===== src/rtl/mem_arbiter.sv =====
// Two-cache to single-port RAM arbiter: grants one word at a time and handles RAM latency and errors.
// Optional define MEM_ARB_ROUND_ROBIN_EN selects round-robin arbitration instead of fixed dcache priority.
module mem_arbiter #(
    parameter int ERRW = 8
) (
    input  logic            CLK,
    input  logic            nRST,
    input  logic            iREN,
    input  logic [31:0]     iaddr,
    input  logic            dREN,
    input  logic            dWEN,
    input  logic [31:0]     daddr,
    input  logic [31:0]     dstore,
    output logic            iwait,
    output logic [31:0]     iload,
    output logic            dwait,
    output logic [31:0]     dload,
    output logic            ramREN,
    output logic            ramWEN,
    output logic [31:0]     ramaddr,
    output logic [31:0]     ramstore,
    input  logic [31:0]     ramload,
    input  logic [1:0]      ramstate,
    output logic [ERRW-1:0] err_count
);

    localparam logic [1:0] RAM_ACCESS = 2'd2;
    localparam logic [1:0] RAM_ERROR  = 2'd3;

    typedef enum logic [1:0] {
        IDLE  = 2'd0,
        DSERV = 2'd1,
        ISERV = 2'd2
    } state_t;

    state_t          state_reg;
    state_t          state_next;
    logic [ERRW-1:0] err_count_reg;
    logic            err_hit;
    logic            d_req;
    logic            i_req;
    logic            pick_d;
    logic            pick_i;
    logic            served_req;

    assign d_req = dREN | dWEN;
    assign i_req = iREN;

`ifdef MEM_ARB_ROUND_ROBIN_EN
    logic last_d_reg;
    logic last_d_next;

    // On a tie the cache that was not granted last wins.
    assign pick_d = d_req & (~i_req | ~last_d_reg);

    always_comb begin
        last_d_next = last_d_reg;
        if (state_reg == IDLE) begin
            if (pick_d) begin
                last_d_next = 1'b1;
            end else if (pick_i) begin
                last_d_next = 1'b0;
            end
        end
    end

    always_ff @(posedge CLK or negedge nRST) begin
        if (!nRST) begin
            last_d_reg <= 1'b0;
        end else begin
            last_d_reg <= last_d_next;
        end
    end
`else
    assign pick_d = d_req;
`endif

    assign pick_i     = i_req & ~pick_d;
    assign served_req = (state_reg == DSERV) ? d_req : i_req;

    // An abandoned request leaves without a completion and without counting an error.
    always_comb begin
        state_next = state_reg;
        err_hit    = 1'b0;
        unique case (state_reg)
            IDLE: begin
                if (pick_d) begin
                    state_next = DSERV;
                end else if (pick_i) begin
                    state_next = ISERV;
                end
            end
            DSERV, ISERV: begin
                if (!served_req) begin
                    state_next = IDLE;
                end else if (ramstate == RAM_ACCESS) begin
                    state_next = IDLE;
                end else if (ramstate == RAM_ERROR) begin
                    state_next = IDLE;
                    err_hit    = 1'b1;
                end
            end
            default: state_next = IDLE;
        endcase
    end

    always_ff @(posedge CLK or negedge nRST) begin
        if (!nRST) begin
            state_reg     <= IDLE;
            err_count_reg <= '0;
        end else begin
            state_reg <= state_next;
            if (err_hit && (err_count_reg != {ERRW{1'b1}})) begin
                err_count_reg <= err_count_reg + ERRW'(1);
            end
        end
    end

    assign err_count = err_count_reg;

    // Outputs are purely combinational so a zero-latency RAM completes in the first granted cycle.
    always_comb begin
        iwait    = 1'b1;
        dwait    = 1'b1;
        iload    = '0;
        dload    = '0;
        ramREN   = 1'b0;
        ramWEN   = 1'b0;
        ramaddr  = '0;
        ramstore = '0;
        unique case (state_reg)
            DSERV: begin
                ramaddr  = daddr;
                ramstore = dstore;
                ramWEN   = dWEN;
                ramREN   = dREN & ~dWEN;
                if (d_req && (ramstate == RAM_ACCESS)) begin
                    dwait = 1'b0;
                    dload = ramload;
                end
            end
            ISERV: begin
                ramaddr = iaddr;
                ramREN  = iREN;
                if (i_req && (ramstate == RAM_ACCESS)) begin
                    iwait = 1'b0;
                    iload = ramload;
                end
            end
            default: begin
            end
        endcase
    end

endmodule


===== config.mk =====
export PLATFORM = ihp-sg13g2
export DESIGN_NAME = mem_arbiter
export DESIGN_NICKNAME = d
export VERILOG_FILES = /design/src/rtl/mem_arbiter.sv
export SDC_FILE = /design/constraint.sdc
export NUM_CORES = 1
export LEC_CHECK = 0
export BUFFER_PORTS_ARGS = -buffer_cell sg13g2_buf_2
export CORE_MARGIN = 20
export CORE_UTILIZATION = 33
export DETAILED_ROUTE_END_ITERATION = 16
export PLACE_DENSITY = 0.95
export SETUP_SLACK_MARGIN = 0.4
export SLEW_MARGIN = 20
export SYNTH_ARGS = -nofsm -noshare
export SYNTH_HDL_FRONTEND = slang
export SYNTH_SLANG_ARGS = --single-unit

===== constraint.sdc =====
create_clock -name CLK -period 1.75 [get_ports CLK]
set_input_delay 0.35 -clock CLK [delete_from_list [all_inputs] [get_ports CLK]]
set_output_delay 0.35 -clock CLK [all_outputs]
set_load 0.02 [all_outputs]

==> impl_metrics.json, run 1 <==
{
  "place_congestion": 0.6251,
  "yosysMostFrequentCell": "and2_1",
  "start_util_pct": 35.22,
  "synth_commonest_cells": "and2_1 (99), inv_1 (38), a22oi_1 (33), buf_1 (15)",
  "error": "[ERROR DPL-0038] Utilization greater than 100%, impossible to legalize",
  "synthFlopType": "dfrbpq_1",
  "ys_seq_area_share_pct": 19.05,
  "grt_max_degree": 9,
  "clockBufferDepth": 2,
  "syn-mean-instance-area_um2": 10.59,
  "die_height_um": 128.3,
  "worst-ep-kind": "primary output",
  "failing_step": "5_1_grt",
  "synth_area_leaders": "and2_1 (35%), dfrbpq_1 (19%), a22oi_1 (14%)",
  "io_pins": 275,
  "io_buffers": 274,
  "yosys_warnings": 1,
  "synth-seq-cells": 10,
  "netlist_area_mm2": 0.002573,
  "root_buffer": "buf_4",
  "dp_hpwl_mm": 15.14,
  "synth_cell_type_count": 21,
  "numCtsBuffers": 3,
  "synth_top_area_share_pct": 34.93,
  "synth_cells": 243,
  "cts.sinks": 10,
  "h-tree-depth": 1,
  "dieWidth_um": 128.3,
  "synth.net_count": 378,
  "status": "did not finish",
  "grt-worst-endpoint": "iload[2]",
  "num_rows": 22,
  "synth_top_cell_by_area": "and2_1"
}
[kinds of logic after synthesis]
kind of cell	after synthesis	share of synthesized area, %
compound gates	39	16.04
buf+inv	55	12.98
flops	10	19.05
mux	6	4.233
simple gates	133	47.70
[per-stage QoR]
stage               area, µm²  cells  setup WS, ps
global placement         5158    529         212.0
CTS                      6385    555         308.2
detailed placement       5158    529         173.9
floorplan                2573    243         436.8
[timing repair]
action | CTS
pin swaps | 48
gates resized for setup | 98
hold buffers | 0
setup buffers | 23
endpoints found under the setup margin | 121
==> run 2, diff against run 1 <==
CORE_AREA = 20 20 111 114   (was unset)
CORE_MARGIN = unset   (was 20)
CORE_UTILIZATION = unset   (was 33)
DIE_AREA = 0 0 131 134   (was unset)
PLACE_DENSITY = unset   (was 0.95)
PLACE_DENSITY_LB_ADDON = 0.15   (was unset)
SETUP_SLACK_MARGIN = unset   (was 0.4)
==> run 2 against run 1 <==
  * The flow now finishes without violations
  * Synthesized cell count unchanged
  * Area after synthesis unchanged
==> impl_metrics.json, run 2 <==
{
  "status": "finished, final reports clean",
  "ff2ff_path_depth": 5,
  "reg2reg_to": "err_count[5]",
  "path_class": "register to output port",
  "setup_slack_ps": 110.9,
  "nNetsFinal": 665,
  "numCtsBuffers": 3,
  "swShare_pct": 36.87,
  "cp-start-kind": "register",
  "die_height_um": 134,
  "crit_required_ps": 1400,
  "area_growth_pct": 101.2,
  "vias_per_cell": 4.915,
  "slew_headroom_pct": 84.35,
  "rsz0062_at_grt": "false",
  "ys_seq_area_share_pct": 19.05,
  "n_fill_cell": 481,
  "finalWirelength_mm": 15.52,
  "hold_buffers": 0,
  "rr_startpoint": "state_reg[0]",
  "start_util_pct": 31.26,
  "dr_total_vias": 2595,
  "dieWidth_um": 131,
  "yosys_warnings": 1,
  "antennaDiodeCount": 0,
  "grt_pass1_wl_mm": 20.98,
  "setup_violations": 0,
  "p_sw_mw": 0.4292,
  "cp-end-kind": "output port",
  "p_leak_nw": 228.5,
  "io_buffers": 274,
  "cp.arrival_ps": 1290,
  "grt_usage_pct": 11.40,
  "drive_above_1_share_pct": 53.98,
  "synthFlopType": "dfrbpq_1",
  "ant_nets": 0,
  "cts.sinks": 10,
  "io_pins": 275,
  "clk_pin_slew_ps": 40,
  "cts_setup_buffers": 0,
  "period_needed_ps": 1639,
  "h-tree-depth": 1,
  "ctsResizeCount": 0,
  "dp_hpwl_mm": 14.30,
  "drt_iter0_markers": 168,
  "power_density_mw_per_mm2": 224.9,
  "fin_skew_ps": 3.064,
  "hp-class": "register to register",
  "drv_cap": 0,
  "synth_commonest_cells": "and2_1 (99), inv_1 (38), a22oi_1 (33), buf_1 (15)",
  "layout_commonest_cell": "buf_2",
  "pwr-share-clk_pct": 9.2,
  "antenna_found_initial": 0,
  "finalHoldViolCount": 0,
  "seq_power_share_pct": 36.1,
  "largest_register_ffs": 8,
  "wl_metal4_um": 303,
  "internal-power_mw": 0.7347,
  "die_area_mm2": 0.01755,
  "synth-seq-cells": 10,
  "setup-tns-final_ps": 0,
  "holdCritStartpoint": "err_count[7]",
  "r2r_slack_ps": 450,
  "dr.pass1.iters": 4,
  "slew_viol_final": 0,
  "whs_path_depth": 1,
  "route.layer.metal2.wl_mm": 8.108,
  "core_mm2": 0.008230,
  "post-route-drc-count": 0,
  "synth_cell_type_count": 21,
  "grt_max_degree": 9,
  "synth_top_area_share_pct": 34.93,
  "synth.net_count": 378,
  "holdPathEnd": "err_count[7]",
  "synth_cells": 243,
  "period_share_pct": 93.66,
  "place_congestion": 0.6932,
  "root_buffer": "buf_4",
  "combPwrFrac_pct": 54.8,
  "cts_tree": "built",
  "peakVddDrop_v": 0.003285,
  "clock_latency_ps": 160,
  "grt_pass1_vias": 2391,
  "wl_metal3_mm": 7.112,
  "yosysMostFrequentCell": "and2_1",
  "num_rows": 24,
  "taps": 0,
  "netlist_area_mm2": 0.002573,
  "dpl_worst_slack_ps": 207.3,
  "final_cell_mix": "buf_2 (276), and2_1 (99), inv_1 (38)",
  "max_freq_mhz": 610.1,
  "path_max_fanout": 8,
  "synth_top_cell_by_area": "and2_1",
  "worst_slew_pin_slew_ps": 392.4,
  "clockBufferDepth": 2,
  "fanout_violations": 0,
  "syn-mean-instance-area_um2": 10.59,
  "wl_per_cell_um": 29.40,
  "synth_area_leaders": "and2_1 (35%), dfrbpq_1 (19%), a22oi_1 (14%)",
  "overflow": 0
}
[run 2: area by class of cell]
cell class	instances	area, µm²	area share, %
repair buffers	299	2687	51.91
clock buffers	3	43.55	0.8412
inverters	38	206.8	3.996
flip-flops and latches	10	489.9	9.464
multi-input cells	178	1749	33.79
[run 2: per-stage QoR]
step | utilization [%] | instance area, µm² | power (mW) | hold WS (ps) | instances
finish | 62.90 | 5176 | 1.164 | 332.9 | 528
global route | 62.90 | 5176 | 1.226 | 342.4 | 528
CTS | 62.90 | 5176 | 1.169 | 337.0 | 528
detailed placement | 62.37 | 5133 | 1.060 | 322.2 | 525
global placement | 62.37 | 5133 | 1.051 | 322.0 | 525
floorplan | - | 2573 | 0.7337 | 336.5 | 243
[run 2: critical path, stage by stage (launching register included)]
cell	delay, ps
dfrbpq_1	210
nor2b_2	220
buf_2	170
buf_1	170
buf_1	150
and2_1	110
buf_2	110
[run 2: logic make-up (layout without fill, tap and decap cells)]
logic type             count (synthesis)  in the layout  share of synthesized area (%)
AND/OR/NAND/NOR                      133            133                          47.70
multiplexers                           6              6                          4.233
AO/OA/AOI/OAI                         39             39                          16.04
flip-flops                            10             10                          19.05
buffers and inverters                 55            340                          12.98
[run 2: per-layer routing]
| metal | track usage (%) | share of wire (%) | vias to the layer above |
|---|---|---|---|
| Metal1 | - | - | 1350 |
| Metal5 | 0 | 0 | - |
| Metal2 | 29.47 | 52 | 1190 |
| Metal3 | 17.78 | 46 | 55 |
| Metal4 | 0 | 2.0 | 0 |
[run 2: power groups by stage]
stage	combinational, mW	clock (mW)	sequential, mW
final	0.637	0.107	0.420
after floorplan	0.289	0	0.445
after CTS	0.638	0.111	0.421
after detailed placement	0.635	0	0.425
after global placement	0.627	0	0.424
after global routing	0.682	0.117	0.427
[run 2: worst max path at each step]
stage	startpoint	to	cells after the start
after floorplan	iREN	iload[22]	5
after global placement	iREN	iload[26]	7
after detailed placement	dWEN	dload[0]	8
after CTS	state_reg[0]	dload[0]	7
after global routing	state_reg[0]	dload[0]	7
final	state_reg[0]	ramstore[12]	6
Note: power is estimated with default switching activity, not from simulation.
==> run 3, diff against run 2 <==
==> constraint.sdc (replaced) <==
create_clock -name CLK -period 1.75 [get_ports CLK]
set_input_delay 0.175 -clock CLK [delete_from_list [all_inputs] [get_ports CLK]]
set_output_delay 0.175 -clock CLK [all_outputs]
set_load 0.02 [all_outputs]
==> run 3 against run 2 <==
  * Global-route usage down 0.16 points
  * Die area is the same
  * Sequential share of layout area is essentially flat
  * Cell count increased by 0.76%
  * Register-to-register slack gained 60 ps
  * Total power barely moved
  * Via count increased by 2.5%
  * First-iteration DRC count decreased by 24%
  * Critical endpoint is now dload[24]
  * Largest cell class unchanged
  * Highest routed layer unchanged
==> impl_metrics.json, run 3 (synthesis results as in run 2) <==
{
  "crit_slowest_cell": "dfrbpq_1",
  "cp.arrival_ps": 1310,
  "num_rows": 24,
  "ctsResizeCount": 0,
  "worst_slew_pin_slew_ps": 362.0,
  "antennaDiodeCount": 0,
  "power_mw": 1.165,
  "path_max_fanout": 8,
  "antenna_found_initial": 0,
  "layout_commonest_cell": "buf_2",
  "cts_tree": "built",
  "finalHoldViolCount": 0,
  "grt_max_degree": 9,
  "die_area_mm2": 0.01755,
  "dr_total_vias": 2661,
  "setup-tns-final_ps": 0,
  "h-tree-depth": 1,
  "cp-start-kind": "register",
  "io_buffers": 274,
  "dieWidth_um": 131,
  "cp-end-kind": "output port",
  "clockBufferDepth": 2,
  "clk_pin_slew_ps": 40,
  "post-route-drc-count": 0,
  "crit_required_ps": 1570,
  "fin_skew_ps": 1.623,
  "worstPathCellList": "nor2b_2 > nand2_1 > nor2_2 > buf_1 > buf_1 > and2_1 > buf_2",
  "period_needed_ps": 1482,
  "period_share_pct": 84.68,
  "crit_start": "state_reg[0]",
  "grt_pass1_vias": 2372,
  "io_pins": 275,
  "finalWirelength_mm": 15.40,
  "hp-class": "primary input to asynchronous set/reset pin",
  "rsz0062_at_grt": "false",
  "start_util_pct": 31.26,
  "drt_iter0_markers": 127,
  "critPathBufInv": 3,
  "cpMostUsedCell": "buf_1",
  "reg2reg_to": "err_count[1]",
  "path_class": "register to output port",
  "max_stage_delay_ps": 210,
  "p_leak_nw": 227.7,
  "hold_buffers": 0,
  "setup_slack_ps": 268.0,
  "vias_per_cell": 5.002,
  "status": "finished, final reports clean",
  "crit_family": "simple AND/OR/NAND/NOR gates",
  "r2r_slack_ps": 510,
  "slew_viol_final": 0,
  "ff2ff_path_depth": 5,
  "drive_above_1_share_pct": 53.01,
  "numCtsBuffers": 3,
  "drv_cap": 0,
  "cp-endpoint": "dload[24]",
  "overflow": 0,
  "place_congestion": 0.7312,
  "dr.pass1.iters": 4,
  "cts.sinks": 10,
  "dpl_worst_slack_ps": 441.3,
  "dp_hpwl_mm": 14.12,
  "peakVddDrop_v": 0.002329,
  "final_cells": 532,
  "nNetsFinal": 669,
  "slew_headroom_pct": 85.56,
  "dp.cells": 529,
  "core_mm2": 0.008230,
  "final_cell_mix": "buf_2 (274), and2_1 (99), inv_1 (38)",
  "ant_nets": 0,
  "grt_pass1_wl_mm": 20.61,
  "clock_latency_ps": 170,
  "largest_register_ffs": 8,
  "die_height_um": 134,
  "max_freq_mhz": 674.8,
  "cp.depth": 7,
  "cts_setup_buffers": 0,
  "root_buffer": "buf_4",
  "area_growth_pct": 101.6,
  "setup_violations": 0,
  "taps": 0,
  "rr_startpoint": "state_reg[0]",
  "fanout_violations": 0,
  "power_density_mw_per_mm2": 224.6,
  "grt_usage_pct": 11.24,
  "wl_per_cell_um": 28.94
}
==> run 3: final cells by class <==
cell class	instances	area (µm²)
flip-flops and latches	10	489.9
clock buffers	3	43.55
repair buffers	303	2696
multi-input cells	178	1749
fillers	476	3045
inverters	38	206.8
==> run 3: worst min-delay path by stage <==
stage | slack (ps) | cells past startpoint | end
2_1_floorplan | 270 | 0 | err_count[0]
3_3_place_gp | 320 | 1 | err_count[7]
3_5_place_dp | 330 | 1 | err_count[7]
4_1_cts | 200 | 1 | err_count[3]
5_1_grt | 200 | 1 | err_count[4]
6_report | 200 | 1 | err_count[2]
==> run 3: worst register-to-register path, stage delays in order (launching register included) <==
cell      delay (ps)
dfrbpq_1         210
nor2b_2          190
a22oi_1          270
buf_1            150
nor3_1           130
mux2_1           180
==> run 3: routing by layer <==
layer   up-vias  track usage [%]  wire (µm)
Metal1     1357                -          -
Metal2     1233            28.76       7661
Metal3       71            17.74       7183
Metal4        0                0        552
Metal5        -                0          0
==> run 3: where the power goes <==
part | switching [mW] | internal (mW)
combinational | 0.343 | 0.289
sequential | 0.0399 | 0.381
clock | 0.0490 | 0.0629
==> run 3: metrics by stage <==
stage / hold slack, ps / cell area [µm²] / utilization, %
after global routing: 196.3 / 5186 / 63.01
final: 198.1 / 5186 / 63.01
after floorplan: 272.0 / 2573 / -
after detailed placement: 329.8 / 5142 / 62.48
after global placement: 323.7 / 5142 / 62.48
after CTS: 198.0 / 5186 / 63.01
==> run 4, diff against run 3 <==
ABC_AREA = 1   (was unset)
CORE_AREA = unset   (was 20 20 111 114)
CORE_MARGIN = 20   (was unset)
CORE_UTILIZATION = 33   (was unset)
DIE_AREA = unset   (was 0 0 131 134)
clock period = 1.4 ns   (was 1.75 ns; I/O delays follow)
==> run 4 against run 3 <==
  * First-iteration DRC count decreased by 35%
  * Area after synthesis increased by 14%
  * Via count increased by 4.8%
  * Core utilization increased by 1.7 points
  * Combinational power increased to 3.1 times the previous value
  * Sequential share of layout area decreased by 0.52 points
  * Critical endpoint is now ramaddr[23]
==> impl_metrics.json, run 4 <==
{
  "fin_skew_ps": 1.094,
  "nNetsFinal": 745,
  "synth_top_cell_by_area": "nor2_1",
  "die_height_um": 134.2,
  "grt_usage_pct": 10.12,
  "synthFlopType": "dfrbpq_1",
  "cp.arrival_ps": 1150,
  "ctsResizeCount": 0,
  "start_util_pct": 34.49,
  "multi_input_area_mm2": 0.001807,
  "max_freq_mhz": 776.4,
  "ant_nets": 0,
  "antenna_found_initial": 0,
  "place_congestion": 0.6333,
  "dp_hpwl_mm": 13.20,
  "grt_pass1_wl_mm": 19.68,
  "yosys_warnings": 1,
  "use_metal2_pct": 25.33,
  "netlist_area_mm2": 0.002928,
  "clock_latency_ps": 170,
  "seqCellArea_um2": 489.9,
  "crit_required_ps": 1260,
  "antennaDiodeCount": 0,
  "syn-mean-instance-area_um2": 9.095,
  "path_class": "register to output port",
  "cts.sinks": 10,
  "drv_cap": 0,
  "synth-seq-cells": 10,
  "post-route-util_pct": 64.66,
  "peakVddDrop_v": 0.003994,
  "dr_total_vias": 2789,
  "max_stage_delay_ps": 210,
  "final_cell_mix": "buf_2 (284), inv_1 (72), nor2_1 (69)",
  "fanout_violations": 0,
  "p_sw_mw": 1.329,
  "finalWirelength_mm": 14.29,
  "clk_pin_slew_ps": 40,
  "seq_power_share_pct": 19.9,
  "vias_per_cell": 4.587,
  "grt_use_metal3_pct": 16.26,
  "ys_seq_area_share_pct": 16.73,
  "rsz0062_at_grt": "false",
  "use_metal4_pct": 0,
  "internal-power_mw": 1.306,
  "power_density_mw_per_mm2": 480.0,
  "crit_family": "buffers and inverters",
  "drive_above_1_share_pct": 48.85,
  "post-route-drc-count": 0,
  "io_buffers": 274,
  "drt_iter0_markers": 83,
  "dp.cells": 605,
  "synth_top_area_share_pct": 17.10,
  "numCtsBuffers": 3,
  "crit_slowest_cell": "dfrbpq_1",
  "core_mm2": 0.008491,
  "cpMostUsedCell": "buf_1",
  "critPathBufInv": 5,
  "period_share_pct": 92.00,
  "cts_setup_buffers": 0,
  "period_needed_ps": 1288,
  "setup-tns-final_ps": 0,
  "cp-start-kind": "register",
  "hp-class": "primary input to asynchronous set/reset pin",
  "dieWidth_um": 134.2,
  "path_max_fanout": 7,
  "n_fill_cell": 508,
  "dr.pass1.iters": 4,
  "root_buffer": "buf_4",
  "synth.net_count": 457,
  "slew_headroom_pct": 93.26,
  "hold_slack_ps": 180.4,
  "hold_buffers": 0,
  "synth_area_leaders": "nor2_1 (17%), dfrbpq_1 (17%), inv_1 (13%)",
  "io_pins": 275,
  "finalHoldViolCount": 0,
  "largest_register_ffs": 8,
  "clockBufferDepth": 2,
  "layout_commonest_cell": "buf_2",
  "setup_violations": 0,
  "swShare_pct": 50.43,
  "wl_per_cell_um": 23.50,
  "taps": 0,
  "area_growth_pct": 87.48,
  "pwr-share-clk_pct": 5.2,
  "yosysMostFrequentCell": "inv_1",
  "die_area_mm2": 0.01801,
  "cp-end-kind": "output port",
  "worstPathCellList": "inv_4 > nand2_2 > inv_8 > buf_1 > buf_1 > nand2_1 > o21ai_1 > buf_2",
  "grt_max_degree": 9,
  "worst_slew_pin_slew_ps": 169.0,
  "combPwrFrac_pct": 74.8,
  "slew_viol_final": 0,
  "status": "finished, final reports clean",
  "synth_cell_type_count": 23,
  "num_rows": 24,
  "cts_tree": "built",
  "overflow": 0,
  "final_cells": 608,
  "p_leak_nw": 220.6,
  "synth_commonest_cells": "inv_1 (72), nor2_1 (69), nand2_1 (49), o21ai_1 (39), nor2b_1 (33)",
  "top_usage_layer": "Metal2",
  "synth_cells": 322,
  "grt_pass1_vias": 2659,
  "h-tree-depth": 1
}
run 4: cell types whose count changed after synthesis, moves of 4 or more:
cell / before / now
inv_1: 38 / 72
buf_1: 15 / 11
mux2_1: 6 / 0
and2_1: 99 / 0
nor2_1: 1 / 69
xnor2_1: 0 / 5
a22oi_1: 33 / 0
nand2_1: 10 / 49
buf_2: 2 / 6
nand2_2: 0 / 5
o21ai_1: 5 / 39
nor2b_1: 3 / 33
run 4: worst paths after layout:
path | start | end | slack [ps] | depth (start not counted)
max | state_reg[1] | ramaddr[23] | 110 | 8
min | nRST | err_count[2] | 180 | 1
max reg2reg | err_count[0] | err_count[2] | 280 | 7
min reg2reg | err_count[7] | err_count[7] | 300 | 1
max in group asynchronous | nRST | state_reg[1] | 990 | 2
min in group CLK | iREN | state_reg[1] | 180 | 3
run 4: layer usage:
layer	vias to the layer above	part of all wire, %	wire length (µm)
Metal5	-	0	0
Metal4	0	1.7	239
Metal3	52	46	6605
Metal2	1222	52	7444
Metal1	1515	-	-
run 4: cell type report:
type	instances	share of cell area [%]
Inverter	76	7.931
Multi-Input combinational cell	216	32.91
Timing Repair Buffer	303	49.44
Clock buffer	3	0.7931
Sequential cell	10	8.923
run 4: power groups by stage:
stage | combinational, mW | sequential [mW] | clock, mW
after floorplan | 1.12 | 0.550 | 0
after global placement | 1.93 | 0.525 | 0
after detailed placement | 1.96 | 0.529 | 0
after CTS | 1.96 | 0.525 | 0.140
after global routing | 2.13 | 0.530 | 0.152
final | 1.97 | 0.525 | 0.138
run 4: cell families (layout without fill, tap and decap cells):
logic type	count (synthesis)	after routing	share of synthesized area [%]
AOI/OAI and AO/OA	44	44	13.75
xor gates and xnor gates	6	6	2.974
buffers and inverters	96	382	21.56
DFF	10	10	16.73
and+or+nand+nor	166	166	44.98
run 4: through the flow:
step | area (µm²) | setup slack [ps] | power [mW]
6_report | 5490 | 111.9 | 2.635
5_1_grt | 5490 | 14.15 | 2.810
4_1_cts | 5472 | 43.26 | 2.630
3_5_place_dp | 5429 | 228.7 | 2.486
3_3_place_gp | 5429 | 275.5 | 2.460
2_1_floorplan | 2928 | 381.1 | 1.666
